===== config.mk =====
export PLATFORM = ihp-sg13g2
export DESIGN_NAME = fd_reg_flat
export DESIGN_NICKNAME = d
export VERILOG_FILES = /design/src/rtl/fd_reg_if.sv /design/src/rtl/fd_reg.sv /design/src/flat_wrapper.sv
export SDC_FILE = /design/constraint.sdc
export NUM_CORES = 1
export LEC_CHECK = 0
export ABC_AREA = 1
export BUFFER_PORTS_ARGS = -buffer_cell sg13g2_buf_1
export CORE_MARGIN = 30
export CORE_UTILIZATION = 40
export CTS_CLUSTER_DIAMETER = 100
export DETAILED_ROUTE_END_ITERATION = 10
export PLACE_DENSITY = 0.67
export SYNTH_ARGS = -nofsm -noshare
export SYNTH_HDL_FRONTEND = slang
export SYNTH_SLANG_ARGS = --single-unit

===== constraint.sdc =====
create_clock -name clk -period 1.9 [get_ports clk]
set_input_delay 0.285 -clock clk [delete_from_list [all_inputs] [get_ports clk]]
set_output_delay 0.285 -clock clk [all_outputs]
set_load 0.005 [all_outputs]

===== src/rtl/fd_reg_if.sv =====
// Fetch/decode boundary signals: F_* come from the fetch stage, D_* feed decode.
// The slave modport belongs to the pipeline register, the master to whoever drives fetch.
interface fd_reg_if;
    logic [31:0] F_PC;
    logic [31:0] F_Instr;
    logic        F_BD;
    logic        FD_en;
    logic        flush;
    logic        IntReq;

    logic [31:0] D_PC;
    logic [31:0] D_Instr;
    logic        D_BD;
    logic [4:0]  D_ExcCode;
    logic        D_valid;
    logic [15:0] D_stall_cnt;

    modport slave (
        input  F_PC, F_Instr, F_BD, FD_en, flush, IntReq,
        output D_PC, D_Instr, D_BD, D_ExcCode, D_valid, D_stall_cnt
    );

    modport master (
        output F_PC, F_Instr, F_BD, FD_en, flush, IntReq,
        input  D_PC, D_Instr, D_BD, D_ExcCode, D_valid, D_stall_cnt
    );
endinterface


===== src/rtl/fd_reg.sv =====
// Fetch/decode pipeline register with address-error detection, interrupt/flush kill,
// stall hold and a saturating stall counter. All outputs come straight from flops.
module fd_reg #(
    parameter logic [31:0] INIT_PC = 32'h0000_3000,
    parameter logic [31:0] TRAP_PC = 32'h0000_4180,
    parameter logic [31:0] IM_LO   = 32'h0000_3000,
    parameter logic [31:0] IM_HI   = 32'h0000_6FFC
) (
    input  logic        clk,
    input  logic        reset,
    fd_reg_if.slave     bus
);
    localparam logic [4:0] EXC_ADEL = 5'd4;

    logic [31:0] pc_reg,    pc_next;
    logic [31:0] instr_reg, instr_next;
    logic        bd_reg,    bd_next;
    logic [4:0]  exc_reg,   exc_next;
    logic        valid_reg, valid_next;
    logic [15:0] cnt_reg,   cnt_next;
    logic        fetch_fault;

    assign fetch_fault = (bus.F_PC[1:0] != 2'b00) || (bus.F_PC < IM_LO) || (bus.F_PC > IM_HI);

    always_comb begin
        pc_next    = pc_reg;
        instr_next = instr_reg;
        bd_next    = bd_reg;
        exc_next   = exc_reg;
        valid_next = valid_reg;
        cnt_next   = cnt_reg;
        if (bus.IntReq) begin
            pc_next    = TRAP_PC;
            instr_next = 32'd0;
            bd_next    = 1'b0;
            exc_next   = 5'd0;
            valid_next = 1'b0;
        end else if (bus.flush) begin
            pc_next    = bus.F_PC;
            instr_next = 32'd0;
            bd_next    = 1'b0;
            exc_next   = 5'd0;
            valid_next = 1'b0;
        end else if (!bus.FD_en) begin
            // Only genuine holds count as stalls; the counter sticks at all-ones.
            if (cnt_reg != 16'hFFFF) begin
                cnt_next = cnt_reg + 16'd1;
            end
        end else begin
            pc_next    = bus.F_PC;
            bd_next    = bus.F_BD;
            valid_next = 1'b1;
            if (fetch_fault) begin
                instr_next = 32'd0;
                exc_next   = EXC_ADEL;
            end else begin
                instr_next = bus.F_Instr;
                exc_next   = 5'd0;
            end
        end
    end

    always_ff @(posedge clk or negedge reset) begin
        if (!reset) begin
            pc_reg    <= INIT_PC;
            instr_reg <= 32'd0;
            bd_reg    <= 1'b0;
            exc_reg   <= 5'd0;
            valid_reg <= 1'b0;
            cnt_reg   <= 16'd0;
        end else begin
            pc_reg    <= pc_next;
            instr_reg <= instr_next;
            bd_reg    <= bd_next;
            exc_reg   <= exc_next;
            valid_reg <= valid_next;
            cnt_reg   <= cnt_next;
        end
    end

    assign bus.D_PC        = pc_reg;
    assign bus.D_Instr     = instr_reg;
    assign bus.D_BD        = bd_reg;
    assign bus.D_ExcCode   = exc_reg;
    assign bus.D_valid     = valid_reg;
    assign bus.D_stall_cnt = cnt_reg;
endmodule


===== src/flat_wrapper.sv =====
// flat-port wrapper written by rule: the top's interface ports become plain ports
module fd_reg_flat 
#(
    parameter logic [31:0] INIT_PC = 32'h0000_3000,
    parameter logic [31:0] TRAP_PC = 32'h0000_4180,
    parameter logic [31:0] IM_LO   = 32'h0000_3000,
    parameter logic [31:0] IM_HI   = 32'h0000_6FFC
)
  (clk, reset, bus_F_PC, bus_F_Instr, bus_F_BD, bus_FD_en, bus_flush, bus_IntReq, bus_D_PC, bus_D_Instr, bus_D_BD, bus_D_ExcCode, bus_D_valid, bus_D_stall_cnt);
  fd_reg_if bus_i ();
  input  logic clk;
  input  logic reset;
  input wire logic [$bits(bus_i.F_PC)-1:0] bus_F_PC;
  input wire logic [$bits(bus_i.F_Instr)-1:0] bus_F_Instr;
  input wire logic [$bits(bus_i.F_BD)-1:0] bus_F_BD;
  input wire logic [$bits(bus_i.FD_en)-1:0] bus_FD_en;
  input wire logic [$bits(bus_i.flush)-1:0] bus_flush;
  input wire logic [$bits(bus_i.IntReq)-1:0] bus_IntReq;
  output wire logic [$bits(bus_i.D_PC)-1:0] bus_D_PC;
  output wire logic [$bits(bus_i.D_Instr)-1:0] bus_D_Instr;
  output wire logic [$bits(bus_i.D_BD)-1:0] bus_D_BD;
  output wire logic [$bits(bus_i.D_ExcCode)-1:0] bus_D_ExcCode;
  output wire logic [$bits(bus_i.D_valid)-1:0] bus_D_valid;
  output wire logic [$bits(bus_i.D_stall_cnt)-1:0] bus_D_stall_cnt;
  assign bus_i.F_PC = bus_F_PC;
  assign bus_i.F_Instr = bus_F_Instr;
  assign bus_i.F_BD = bus_F_BD;
  assign bus_i.FD_en = bus_FD_en;
  assign bus_i.flush = bus_flush;
  assign bus_i.IntReq = bus_IntReq;
  assign bus_D_PC = bus_i.D_PC;
  assign bus_D_Instr = bus_i.D_Instr;
  assign bus_D_BD = bus_i.D_BD;
  assign bus_D_ExcCode = bus_i.D_ExcCode;
  assign bus_D_valid = bus_i.D_valid;
  assign bus_D_stall_cnt = bus_i.D_stall_cnt;
  fd_reg #(.INIT_PC(INIT_PC), .TRAP_PC(TRAP_PC), .IM_LO(IM_LO), .IM_HI(IM_HI)) u_core (.clk(clk), .reset(reset), .bus(bus_i));
endmodule

# After elaboration in Yosys (flattened, before gate mapping)
# Index checks and enable logic that the tools add are counted.
# W data, S select, Z words.
# totals
regBits,87
input_bits,70
output_inout_bits,87
elab_cells,35
# op_classes
n_addsub,1
n_lt_le_gt_ge,2
n_eq_ne,1
muxes,17
bitwise_logic,3
n_reduce_logical,5
# ops
cell,count
$mux W32,7
$gt A32 B15 Y1 const B,1
$lt A32 B14 Y1 const B,1
$add A16 B1 Y16 const B,1
$ne A16 B16 Y1 const B,1
$mux W5,3
$mux W1,6
$reduce_and A4 Y1,1
$mux W3,1
$not A1 Y1,3
$reduce_bool A3 Y1,1
$logic_or A1 B1 Y1,2
$reduce_bool A2 Y1,1

# Depth between registers and ports, before layout
# Gate-level depths: netlist of the first run.
# depth
ltp_word,7
ltp_mapped,11
depth_no_buf,10

# Least setup slack after synthesis of the first run
# No wires, ideal clock.
# synth_path
path_type,reg-to-reg
startpoint,"reg u_core.cnt_reg[0], in the netlist u_core.bus.D_stall_cnt[0]"
endpoint,"reg u_core.cnt_reg[9], in the netlist u_core.bus.D_stall_cnt[9]"
setup_time_ns,0.120
arrival_time_ns,1.529
required_ns,1.780
path_slack_ns,0.251
stages_incl_launch_ff,11
path_buffers,1
period_less_slack_ns,1.649
cell_sequence,dfrbpq_1 > nand2_2 > nor3_2 > nand4_1 > nor3_2 > nand4_1 > nor3_2 > nand3_1 > buf_4 > nand3_1 > nand2_1
# synth_between
elab_chain_cells,2
elab_cells_between_ends,3
cone_classes,add/sub (1); eq/ne (1); reduce/logical (1)
# synth_rtl
item,line,rtl
"start, declared",fd_reg.sv:20,"logic [15:0] cnt_reg, cnt_next;"
"start signal, assigned",fd_reg.sv:77,cnt_reg <= cnt_next;
"parallel branches: the longest is 2 deep, another holds $add A16 B1 Y16",-,
# Several ways; the timed one is not identified.
# A chain may end at the register's enable or synchronous reset.

# Worst setup path in the final report of the first run
# layout_path
startpoint,"reg u_core.cnt_reg[0], in the netlist u_core.bus.D_stall_cnt[0]"
endpoint,"reg u_core.cnt_reg[11], in the netlist u_core.bus.D_stall_cnt[11]"
# Same word-level chain as after synthesis.

==> summary.txt, run 1 <==
Run status
  • Status: complete, but fails checks
  • Failing checks: max-fanout violations

Setup path
  • Reg2Reg Capture Point: u_core.bus.D_stall_cnt[11]
  • Setup crit end kind: register
  • R2R Setup Slk: 0.15 ns
  • Crit-path slowest cell: dfrbpq_1
  • Worst path arrival time: 1.97 ns
  • Maximum single-stage delay on the critical path: 0.23 ns
  • Critical Path RT: 2.11 ns
  • WP buf/inv: 1
  • Reg2reg start: u_core.bus.D_stall_cnt[0]
  • Crit path max fanout: 8
  • Crit path max-delay family: simple AND/OR/NAND/NOR gates
  • Reg2Reg Depth: 11
  • Crit path kind: reg2reg
  • Crit-path cells: nand2_2 -> nor3_2 -> nand4_1 -> nor3_2 -> nand4_1 -> nor2_1 -> nand3_1 -> nand2_2 -> buf_2 -> nand3_1 -> nand2_1
  • Crit start category: register

Global routing
  • Largest net degree at the start of global routing: 17
  • Metal2 global-route usage: 16.4%
  • GRT Metal4 Usage: 0%
  • Initial antenna violation count: 0
  • First-pass GRT wire length: 26200 um
  • Layer with the highest usage: Metal2
  • Gr ovfl total: 0
  • GRT Metal3 Usage: 10.4%
  • Gr usage total: 6.53%
  • Vias in the first global route: 3703

Die
  • Vert. Die Dim: 191 um
  • Initial core utilization: 40.8%
  • Well-Tap Cells: 0
  • Core Region: 16700 um2
  • # rows: 34
  • Die area: 36300 um2
  • I/O pin count: 157
  • Die width: 191 um

Clock network
  • Clk slew on worst S/H paths: 0.03 ns
  • Clock Latency Late Sink: 0.33 ns
  • H-tree levels: 4
  • CTS tree: done
  • Hold Buf Count CTS: 0
  • CTS buffer count: 17
  • Sink Count: 83
  • Clk root buf: buf_4
  • Clock Path Buffers: 2

STA
  • Fin crit share: 92.2%
  • Final WS setup: 0.147 ns
  • Max-fanout violation count: 1
  • Worst relative slew slack: 86.2%
  • Fmax: 571 MHz
  • Final setup TNS: 0 ns
  • Final setup vio count: 0
  • Slew Viols, Final: 0
  • Final hold violation count: 0
  • Min Hold Slack: 0.121 ns
  • Clock skew: 0.00374 ns
  • RSZ-0062 raised after global routing: no
  • Actual slew at the worst max-slew pin: 0.346 ns
  • Period minus WS final: 1.75 ns

Route
  • Metal4 wire len: 209 um
  • Vias: 3462
  • Routed length on Metal2: 9390 um
  • Residual DRC: 0
  • Vias/cell: 5.49
  • ANT nets after route: 0
  • DRT Pass-1 Iters: 4
  • Routed Metal3 length: 8060 um
  • Iter 0 DRT Violations: 179
  • DRT Wirelength: 17700 um
  • Routed wire per std cell: 28.0 um

Logic synthesis
  • Mapped Cells: 414
  • Synth unique cells: 21
  • Syn. warnings: 1
  • Seq/Total Area, Yosys: 59.6%
  • Avg Inst Size Synth: 16.5 um2
  • Flops & latches, synth: 83
  • Synthesized area: 6820 um2

Finish
  • Multi-input gate area in the final layout: 2240 um2
  • Filler cells: 995
  • Nets: 690
  • N_diodes: 0
  • P&R area growth vs syn: 26.6%
  • Most frequent cells in the layout: buf_1 (204), dfrbpq_1 (83), nand2_1 (80)
  • Share of cells above drive strength 1: 4.75%
  • Register area: 4070 um2
  • Most common cell after layout, fill and taps aside: buf_1

Place
  • Placer Congestion: 0.589
  • Setup slack at placement: 0.0522 ns
  • Post-DP HPWL: 14600 um
  • I/O Buffers: 152

Job
  • Max Cap Viol: 0

Worst hold path
  • Hold Path Depth: 3
  • End of the worst hold path: u_core.bus.D_Instr[31]
  • Hold Path Class: in2reg
  • Worst hold path startpoint: bus_F_Instr[31]

Power and ir drop
  • Static Leak: 540 nW
  • Power density over the cells: 448 nW/um2
  • Worst VDD drop: 8290 uV
[worst register-to-register path: cells and delay by family, from the launching register on]
kind / cells / stage delay, ns
DFF: 1 / 0.23
and+or+nand+nor: 10 / 1.25
buffers and inverters: 1 / 0.16
[flip-flops by register name, indices dropped and copies added (netlist names)]
name                    count
u_core.bus.D_PC            32
u_core.bus.D_stall_cnt     16
u_core.bus.D_ExcCode        1
u_core.bus.D_Instr         32
u_core.bus.D_valid          1
u_core.bus.D_BD             1
[layout make-up]
class / count / area share [%]
inverter: 48 / 3.03
clock buffer: 17 / 4.54
multi-input combinational: 254 / 26.0
tie: 4 / 0.336
timing repair buffer: 212 / 18.2
sequential: 83 / 47.1
clock inverter: 13 / 0.820
[per-layer routing]
metal,vias up,share of wire (%)
Metal3,49,46
Metal5,-,0
Metal1,1840,-
Metal2,1573,53
Metal4,0,1.2
[cells by family after synthesis]
group	share of synthesized area, %
buffers and inverters	7.37
other	0.106
AOI/OAI and AO/OA	10.7
xor gates and xnor gates	1.70
and+or+nand+nor	20.5
DFF	59.6
[what timing repair did]
item,in CTS,in global routing
resized for setup,0,2
hold endpoints to repair,0,0
setup endpoints to repair,0,8
setup buffers,0,3
[Yosys cell counts]
library cell | instances | area [um2]
a21o_1 | 3 | 38.1
a21oi_1 | 4 | 36.3
buf_1 | 24 | 174
buf_4 | 3 | 43.5
buf_8 | 1 | 23.6
dfrbpq_1 | 83 | 4070
inv_1 | 48 | 261
nand2_1 | 80 | 581
nand2_2 | 2 | 21.8
nand3_1 | 61 | 553
nand3b_1 | 1 | 12.7
nand4_1 | 3 | 32.7
nor2_1 | 8 | 58.1
nor2b_1 | 4 | 36.3
nor3_1 | 1 | 9.07
nor3_2 | 3 | 49.0
nor4_1 | 4 | 43.5
o21ai_1 | 72 | 653
tielo | 1 | 7.26
xnor2_1 | 5 | 72.6
xor2_1 | 3 | 43.5
[report_power, final]
| group | switching (mW) | total [mW] | internal, mW |
|---|---|---|---|
| Clock | 0.465 | 1.12 | 0.655 |
| Sequential | 0.0356 | 2.48 | 2.45 |
| Combinational | 0.154 | 0.261 | 0.107 |
[worst max path at each step]
stage                              startpoint                    endpoint  slack [ns]  cells after the start
CTS                 u_core.bus.D_stall_cnt[0]  u_core.bus.D_stall_cnt[10]        0.04                     11
floorplan           u_core.bus.D_stall_cnt[0]   u_core.bus.D_stall_cnt[9]        0.25                     10
global placement    u_core.bus.D_stall_cnt[0]  u_core.bus.D_stall_cnt[10]        0.19                     11
global route        u_core.bus.D_stall_cnt[0]   u_core.bus.D_stall_cnt[9]        0.01                     11
detailed placement  u_core.bus.D_stall_cnt[0]  u_core.bus.D_stall_cnt[11]        0.05                     11
finish              u_core.bus.D_stall_cnt[0]  u_core.bus.D_stall_cnt[11]        0.15                     11
[through the flow]
| stage | utilization [%] | cell area (um2) | instances | total power, mW |
|---|---|---|---|---|
| 2_1_floorplan | - | 6840 | 417 | 2.62 |
| 3_3_place_gp | 48.6 | 8130 | 597 | 2.76 |
| 3_5_place_dp | 48.7 | 8140 | 598 | 2.77 |
| 4_1_cts | 51.5 | 8600 | 628 | 3.89 |
| 5_1_grt | 51.6 | 8630 | 631 | 4.00 |
| 6_report | 51.6 | 8630 | 631 | 3.86 |
No activity file was read; power rests on OpenSTA's default activity.
==> inputs of run 2 (changes only) <==
--- a/config.mk
+++ b/config.mk
@@ -7,7 +7,9 @@
 export LEC_CHECK = 0
 export ABC_AREA = 1
+export ABC_CLOCK_PERIOD_IN_PS = 1900
 export BUFFER_PORTS_ARGS = -buffer_cell sg13g2_buf_1
 export CORE_MARGIN = 30
 export CORE_UTILIZATION = 40
+export CTS_BUF_LIST = sg13g2_buf_16
 export CTS_CLUSTER_DIAMETER = 100
 export DETAILED_ROUTE_END_ITERATION = 10
==> constraint.sdc (replaced) <==
create_clock -name clk -period 1.9 [get_ports clk]
set_input_delay 0.095 -clock clk [delete_from_list [all_inputs] [get_ports clk]]
set_output_delay 0.095 -clock clk [all_outputs]
set_load 0.005 [all_outputs]
==> run 2 against run 1 <==
Effect of this change:
- the flow still finishes with violations (max-fanout violations)
- die area did not move
- critical path type unchanged
- worst setup slack improved by 0.044 ns
- fmax rose by 2.6%
- sequential cell count did not move
- design area rose by 3.8%
- non-clock buffer count fell by 5
==> summary.txt, run 2 (same netlist as run 1, synthesis figures left out) <==
Run status
  • Status: complete, but fails checks
  • Failing checks: max-fanout violations

Setup path
  • Reg2Reg Depth: 11 (unchanged)
  • Crit-path slowest cell: dfrbpq_1
  • Setup crit end kind: register
  • Worst path arrival time: 1.80 ns (-0.17 ns)
  • Crit path kind: reg2reg
  • WP buf/inv: 1 (unchanged)
  • Crit start category: register
  • Levels on crit path: 11 (unchanged)
  • Crit path max fanout: 8 (unchanged)
  • Maximum single-stage delay on the critical path: 0.23 ns (about the same)
  • Crit-path cells: nand2_2 -> nor3_2 -> nand4_1 -> nor3_2 -> nand4_1 -> nor2_1 -> nand3_1 -> nand2_2 -> buf_2 -> nand3_1 -> nand2_1
  • Crit path max-delay family: simple AND/OR/NAND/NOR gates
  • Critical Path RT: 1.99 ns (-0.12 ns)

STA
  • Min Hold Slack: 0.0536 ns (-0.0670 ns)
  • Worst relative slew slack: 85.4% (-0.80 points)
  • Actual slew at the worst max-slew pin: 0.366 ns (+0.0202 ns)
  • Final WS setup: 0.191 ns (+0.0437 ns)
  • Clock skew: 0.000770 ns (-0.00297 ns)
  • Fmax: 585 MHz (+2.6%)
  • Final setup TNS: 0 ns (unchanged)
  • Final setup vio count: 0 (unchanged)
  • Period minus WS final: 1.71 ns (-0.0437 ns)
  • Fin crit share: 89.9% (-2.3 points)
  • Final hold violation count: 0 (unchanged)
  • Slew Viols, Final: 0 (unchanged)
  • Max-fanout violation count: 1 (unchanged)
  • RSZ-0062 raised after global routing: no

Finish
  • Nets: 685 (-0.72%)
  • Final design utilization: 53.6% (+2.0 points)
  • Register area: 4070 um2 (unchanged)
  • N_diodes: 0 (unchanged)
  • Filler cells: 965 (-3.0%)
  • Most common cell after layout, fill and taps aside: buf_1
  • Share of cells above drive strength 1: 4.95% (+0.20 points)
  • Multi-input gate area in the final layout: 2240 um2 (unchanged)
  • Non-Filler Instances: 626 (-0.79%)
  • P&R area growth vs syn: 31.4%
  • Most frequent cells in the layout: buf_1 (198), dfrbpq_1 (83), nand2_1 (80)
  • Post-route cell area: 8960 um2 (+3.8%)

Clock network
  • Clk root buf: buf_16
  • CTS tree: done
  • Sink Count: 83 (unchanged)
  • CTS buffer count: 17 (unchanged)
  • Clk slew on worst S/H paths: 0.02 ns (about the same)
  • Clock Path Buffers: 2 (unchanged)
  • Clock Latency Late Sink: 0.21 ns (-0.12 ns)
  • H-tree levels: 4 (unchanged)

Place
  • Placer Congestion: 0.586 (-0.66%)
  • Setup slack at placement: 0.0846 ns (+0.0323 ns)
  • Cells after DPL: 591 (-1.2%)
  • Cell area after placement: 8080 um2 (-0.78%)
  • I/O Buffers: 152 (unchanged)
  • Post-DP HPWL: 14500 um (-1.1%)

Worst hold path
  • Hold Path Depth: 3 (unchanged)
  • Hold Path Class: in2reg

Route
  • Vias: 3355 (-3.1%)
  • DRT Pass-1 Iters: 4 (unchanged)
  • Iter 0 DRT Violations: 110 (-39%)
  • Vias/cell: 5.36 (-2.3%)
  • DRT Wirelength: 17400 um (-1.8%)
  • ANT nets after route: 0 (unchanged)
  • Residual DRC: 0 (unchanged)
  • Routed wire per std cell: 27.7 um (-0.98%)

Power and ir drop
  • Worst VDD drop: 4690 uV (-43%)
  • Power density over the cells: 517 nW/um2 (+15%)
  • Static Leak: 532 nW (-1.5%)
  • Pwr Total: 4.63 mW (+20%)

Global routing
  • Initial antenna violation count: 0 (unchanged)
  • Vias in the first global route: 3565 (-3.7%)
  • Largest net degree at the start of global routing: 17 (unchanged)
  • Gr usage total: 6.45% (-0.086 points)
  • Gr ovfl total: 0 (unchanged)
  • First-pass GRT wire length: 25700 um (-2.0%)

Die
  • Initial core utilization: 40.8% (unchanged)
  • Vert. Die Dim: 191 um (unchanged)
  • Die area: 36300 um2 (unchanged)
  • Die width: 191 um (unchanged)
  • Core Region: 16700 um2 (unchanged)
  • # rows: 34 (unchanged)
  • I/O pin count: 157 (unchanged)
  • Well-Tap Cells: 0 (unchanged)

Job
  • Max Cap Viol: 0 (unchanged)
run 2: changes by cell type in the layout (fill, tap and decap cells not counted):
cell and delta:
buf_1 -6, buf_16 +17, buf_2 +2, buf_4 -1
buf_8 -17
run 2: path summary, 6_finish.rpt:
| kind | startpoint | to | slack, ns |
|---|---|---|---|
| setup / recovery | u_core.bus.D_stall_cnt[0] | u_core.bus.D_stall_cnt[7] | 0.19 |
| hold / removal | bus_F_PC[9] | u_core.bus.D_PC[9] | 0.05 |
| setup reg to reg | u_core.bus.D_stall_cnt[0] | u_core.bus.D_stall_cnt[7] | 0.19 |
| hold reg to reg | u_core.bus.D_Instr[5] | u_core.bus.D_Instr[5] | 0.29 |
| max in group asynchronous | reset | u_core.bus.D_Instr[8] | 1.27 |
| min in group asynchronous | reset | u_core.bus.D_PC[21] | 0.31 |
run 2: timing repair:
item                                    in CTS  in global routing
setup buffers                                0                  5
endpoints found under the setup margin       0                  8
hold buffers                                 0                  0
resized for setup                            0                  2
run 2: tightest hold or removal path: cells and delay by family:
family,cells,cell delay [ns]
buffers and inverters,1,0.05
AO/OA/AOI/OAI,1,0.04
AND/OR/NAND/NOR,1,0.04
run 2: routing by layer:
metal	wire, um	track usage (%)	vias to the layer above
Metal4	94	0.0858	0
Metal3	8050	10.5	18
Metal1	-	-	1832
Metal2	9210	15.7	1505
Metal5	0	0	-
run 2: cell type report:
type,instances,area share [%]
Clock buffer,17,8.61
Tie cell,4,0.324
Inverter,48,2.92
Sequential cell,83,45.4
Multi-Input combinational cell,254,25.0
Timing Repair Buffer,207,17.0
Clock inverter,13,0.790
run 2: where the power goes:
part	internal, mW	total, mW	switching [mW]
clock	1.31	1.89	0.577
combinational	0.104	0.258	0.153
sequential	2.45	2.49	0.0337
==> inputs of run 3 (changes only) <==
ABC_CLOCK_PERIOD_IN_PS = 1700   (was 1900)
clock period = 1.7 ns   (was 1.9 ns; I/O delays follow)
==> run 3 against run 2 <==
Effect of this change:
- the run ends with max-fanout violations, negative setup slack unresolved
- global-route usage rose by 0.13 points
- non-clock buffer count rose by 38
- cell count rose by 6.1%
- hold slack got worse by 0.0078 ns
- via count rose by 7.0%
- worst setup slack got worse by 0.21 ns
- clock-buffer cell count did not move
- sequential power rose by 12%
- register-to-register slack got worse by 0.21 ns
- combinational power rose by 40%
- wire length rose by 5.4%
==> summary.txt, run 3 (same netlist as run 1, synthesis figures left out) <==
Run status
  • Status: complete, but fails checks
  • Failing checks: max-fanout violations, negative setup slack

Finish
  • Most frequent cells in the layout: buf_1 (237), nand2_1 (80), dfrbpq_1 (80)
  • Non-Filler Instances: 664 (+6.1%)
  • P&R area growth vs syn: 36.1%
  • Nets: 723 (+5.5%)
  • N_diodes: 0 (unchanged)
  • Share of cells above drive strength 1: 5.27% (+0.32 points)
  • Most common cell after layout, fill and taps aside: buf_1

Setup path
  • Worst path arrival time: 1.81 ns (about the same)
  • Crit-path cells: nand2_2 -> nor3_2 -> nand4_1 -> nor3_2 -> nand4_1 -> buf_2 -> nor2_2 -> nand3_1 -> nand2_2 -> buf_1 -> buf_1 -> nand3_1 -> nand2_1
  • Crit path kind: reg2reg
  • Reg2reg start: u_core.bus.D_stall_cnt[0]
  • Crit-path slowest cell: dfrbpq_2
  • Reg2Reg Capture Point: u_core.bus.D_stall_cnt[0]
  • Critical Path RT: 1.80 ns (-0.19 ns)
  • WP buf/inv: 3 (+2)
  • Setup crit end kind: register
  • Crit path max fanout: 7 (-1)
  • R2R Setup Slk: -0.01 ns (-0.21 ns)
  • Reg2Reg Depth: 13 (+2)
  • Crit start category: register
  • Crit path max-delay family: simple AND/OR/NAND/NOR gates
  • Maximum single-stage delay on the critical path: 0.20 ns (-0.03 ns)

Route
  • DRT Wirelength: 18300 um (+5.4%)
  • Iter 0 DRT Violations: 105 (-4.5%)
  • Vias/cell: 5.41 (+0.91%)
  • Routed wire per std cell: 27.6 um (-0.59%)
  • ANT nets after route: 0 (unchanged)
  • DRT Pass-1 Iters: 4 (unchanged)
  • Residual DRC: 0 (unchanged)
  • Vias: 3591 (+7.0%)

Global routing
  • Vias in the first global route: 3725 (+4.5%)
  • Initial antenna violation count: 0 (unchanged)
  • First-pass GRT wire length: 26200 um (+1.9%)
  • Gr ovfl total: 0 (unchanged)
  • Largest net degree at the start of global routing: 17 (unchanged)
  • Gr usage total: 6.58% (+0.13 points)

STA
  • RSZ-0062 raised after global routing: yes
  • Slew Viols, Final: 0 (unchanged)
  • Clock skew: 0.00222 ns (+0.00145 ns)
  • Min Hold Slack: 0.0459 ns (-0.00779 ns)
  • Final setup TNS: -0.0146 ns (-0.0146 ns)
  • Final hold violation count: 0 (unchanged)
  • Actual slew at the worst max-slew pin: 0.303 ns (-0.0627 ns)
  • Period minus WS final: 1.71 ns (+0.00559 ns)
  • Final WS setup: -0.0146 ns (-0.206 ns)
  • Fmax: 583 MHz (-0.33%)
  • Final setup vio count: 1 (+1)
  • Max-fanout violation count: 1 (unchanged)
  • Fin crit share: 101% (+11 points)
  • Worst relative slew slack: 87.9% (+2.5 points)

Clock network
  • CTS buffer count: 17 (unchanged)
  • CTS tree: done
  • Sink Count: 83 (unchanged)
  • H-tree levels: 4 (unchanged)
  • Clk root buf: buf_16
  • Clock Path Buffers: 2 (unchanged)
  • Clk slew on worst S/H paths: 0.02 ns (about the same)
  • Clock Latency Late Sink: 0.21 ns (about the same)

Worst hold path
  • Hold Path Class: in2reg
  • End of the worst hold path: u_core.bus.D_PC[9]
  • Hold Path Depth: 3 (unchanged)
  • Worst hold path startpoint: bus_F_PC[9]

Place
  • Setup slack at placement: -0.0436 ns (-0.128 ns)
  • I/O Buffers: 152 (unchanged)
  • Placer Congestion: 0.588 (+0.46%)
  • Post-DP HPWL: 14600 um (+0.79%)
  • Cells after DPL: 599 (+1.4%)

Die
  • I/O pin count: 157 (unchanged)
  • Die area: 36300 um2 (unchanged)
  • Core Region: 16700 um2 (unchanged)
  • Initial core utilization: 40.8% (unchanged)
  • # rows: 34 (unchanged)
  • Die width: 191 um (unchanged)
  • Well-Tap Cells: 0 (unchanged)
  • Vert. Die Dim: 191 um (unchanged)

Power and ir drop
  • Worst VDD drop: 14100 uV (+200%)
  • Pwr Total: 5.26 mW (+14%)
  • Static Leak: 514 nW (-3.4%)
  • Power density over the cells: 567 nW/um2 (+9.6%)

Job
  • Max Cap Viol: 0 (unchanged)
==> run 3: power breakdown <==
group / switching, mW / internal, mW / total [mW]
Sequential: 0.0382 / 2.75 / 2.79
Combinational: 0.203 / 0.159 / 0.362
Clock: 0.647 / 1.46 / 2.11
Total: 0.889 / 4.37 / 5.26
==> run 3: worst max-delay path by stage <==
stage,endpoint,slack (ns),startpoint,depth (start not counted)
5_1_grt,u_core.bus.D_stall_cnt[0],-0.19,u_core.bus.D_stall_cnt[0],13
3_5_place_dp,u_core.bus.D_stall_cnt[7],-0.04,u_core.bus.D_stall_cnt[0],11
4_1_cts,u_core.bus.D_stall_cnt[7],0.03,u_core.bus.D_stall_cnt[0],11
2_1_floorplan,u_core.bus.D_stall_cnt[9],0.05,u_core.bus.D_stall_cnt[0],10
3_3_place_gp,u_core.bus.D_stall_cnt[11],0.11,u_core.bus.D_stall_cnt[0],11
6_report,u_core.bus.D_stall_cnt[0],-0.01,u_core.bus.D_stall_cnt[0],13
==> run 3: routing by layer <==
metal	wire length, um	global-route usage, %	part of all wire [%]	up-vias
Metal1	-	-	-	1916
Metal2	9750	16.0	53	1625
Metal3	8300	10.9	45	50
Metal4	255	0	1.4	0
Metal5	0	0	0	-
==> run 3: cell type report <==
class | count | area [um2]
inverter | 48 | 263
timing repair buffer | 245 | 1830
sequential | 83 | 4070
clock buffer | 17 | 771
multi-input combinational | 254 | 2240
clock inverter | 13 | 70.8
fill | 958 | 7440
tie | 4 | 29.0
==> run 3: repair_timing <==
item                       CTS  global route
hold buffers                 0             0
gates resized for setup      0            11
setup buffers                2            33
setup endpoints to repair    8            14
pin swaps                    0             3
==> run 3: worst min-delay path: stages <==
cell	delay (ns)
buf_1	0.05
nand3_1	0.04
o21ai_1	0.04
==> run 3: metrics by stage <==
stage / cell area (um2) / util, %
floorplan: 6840 / -
global placement: 8150 / 48.7
detailed placement: 8150 / 48.7
CTS: 9000 / 53.9
global route: 9280 / 55.5
finish: 9280 / 55.5
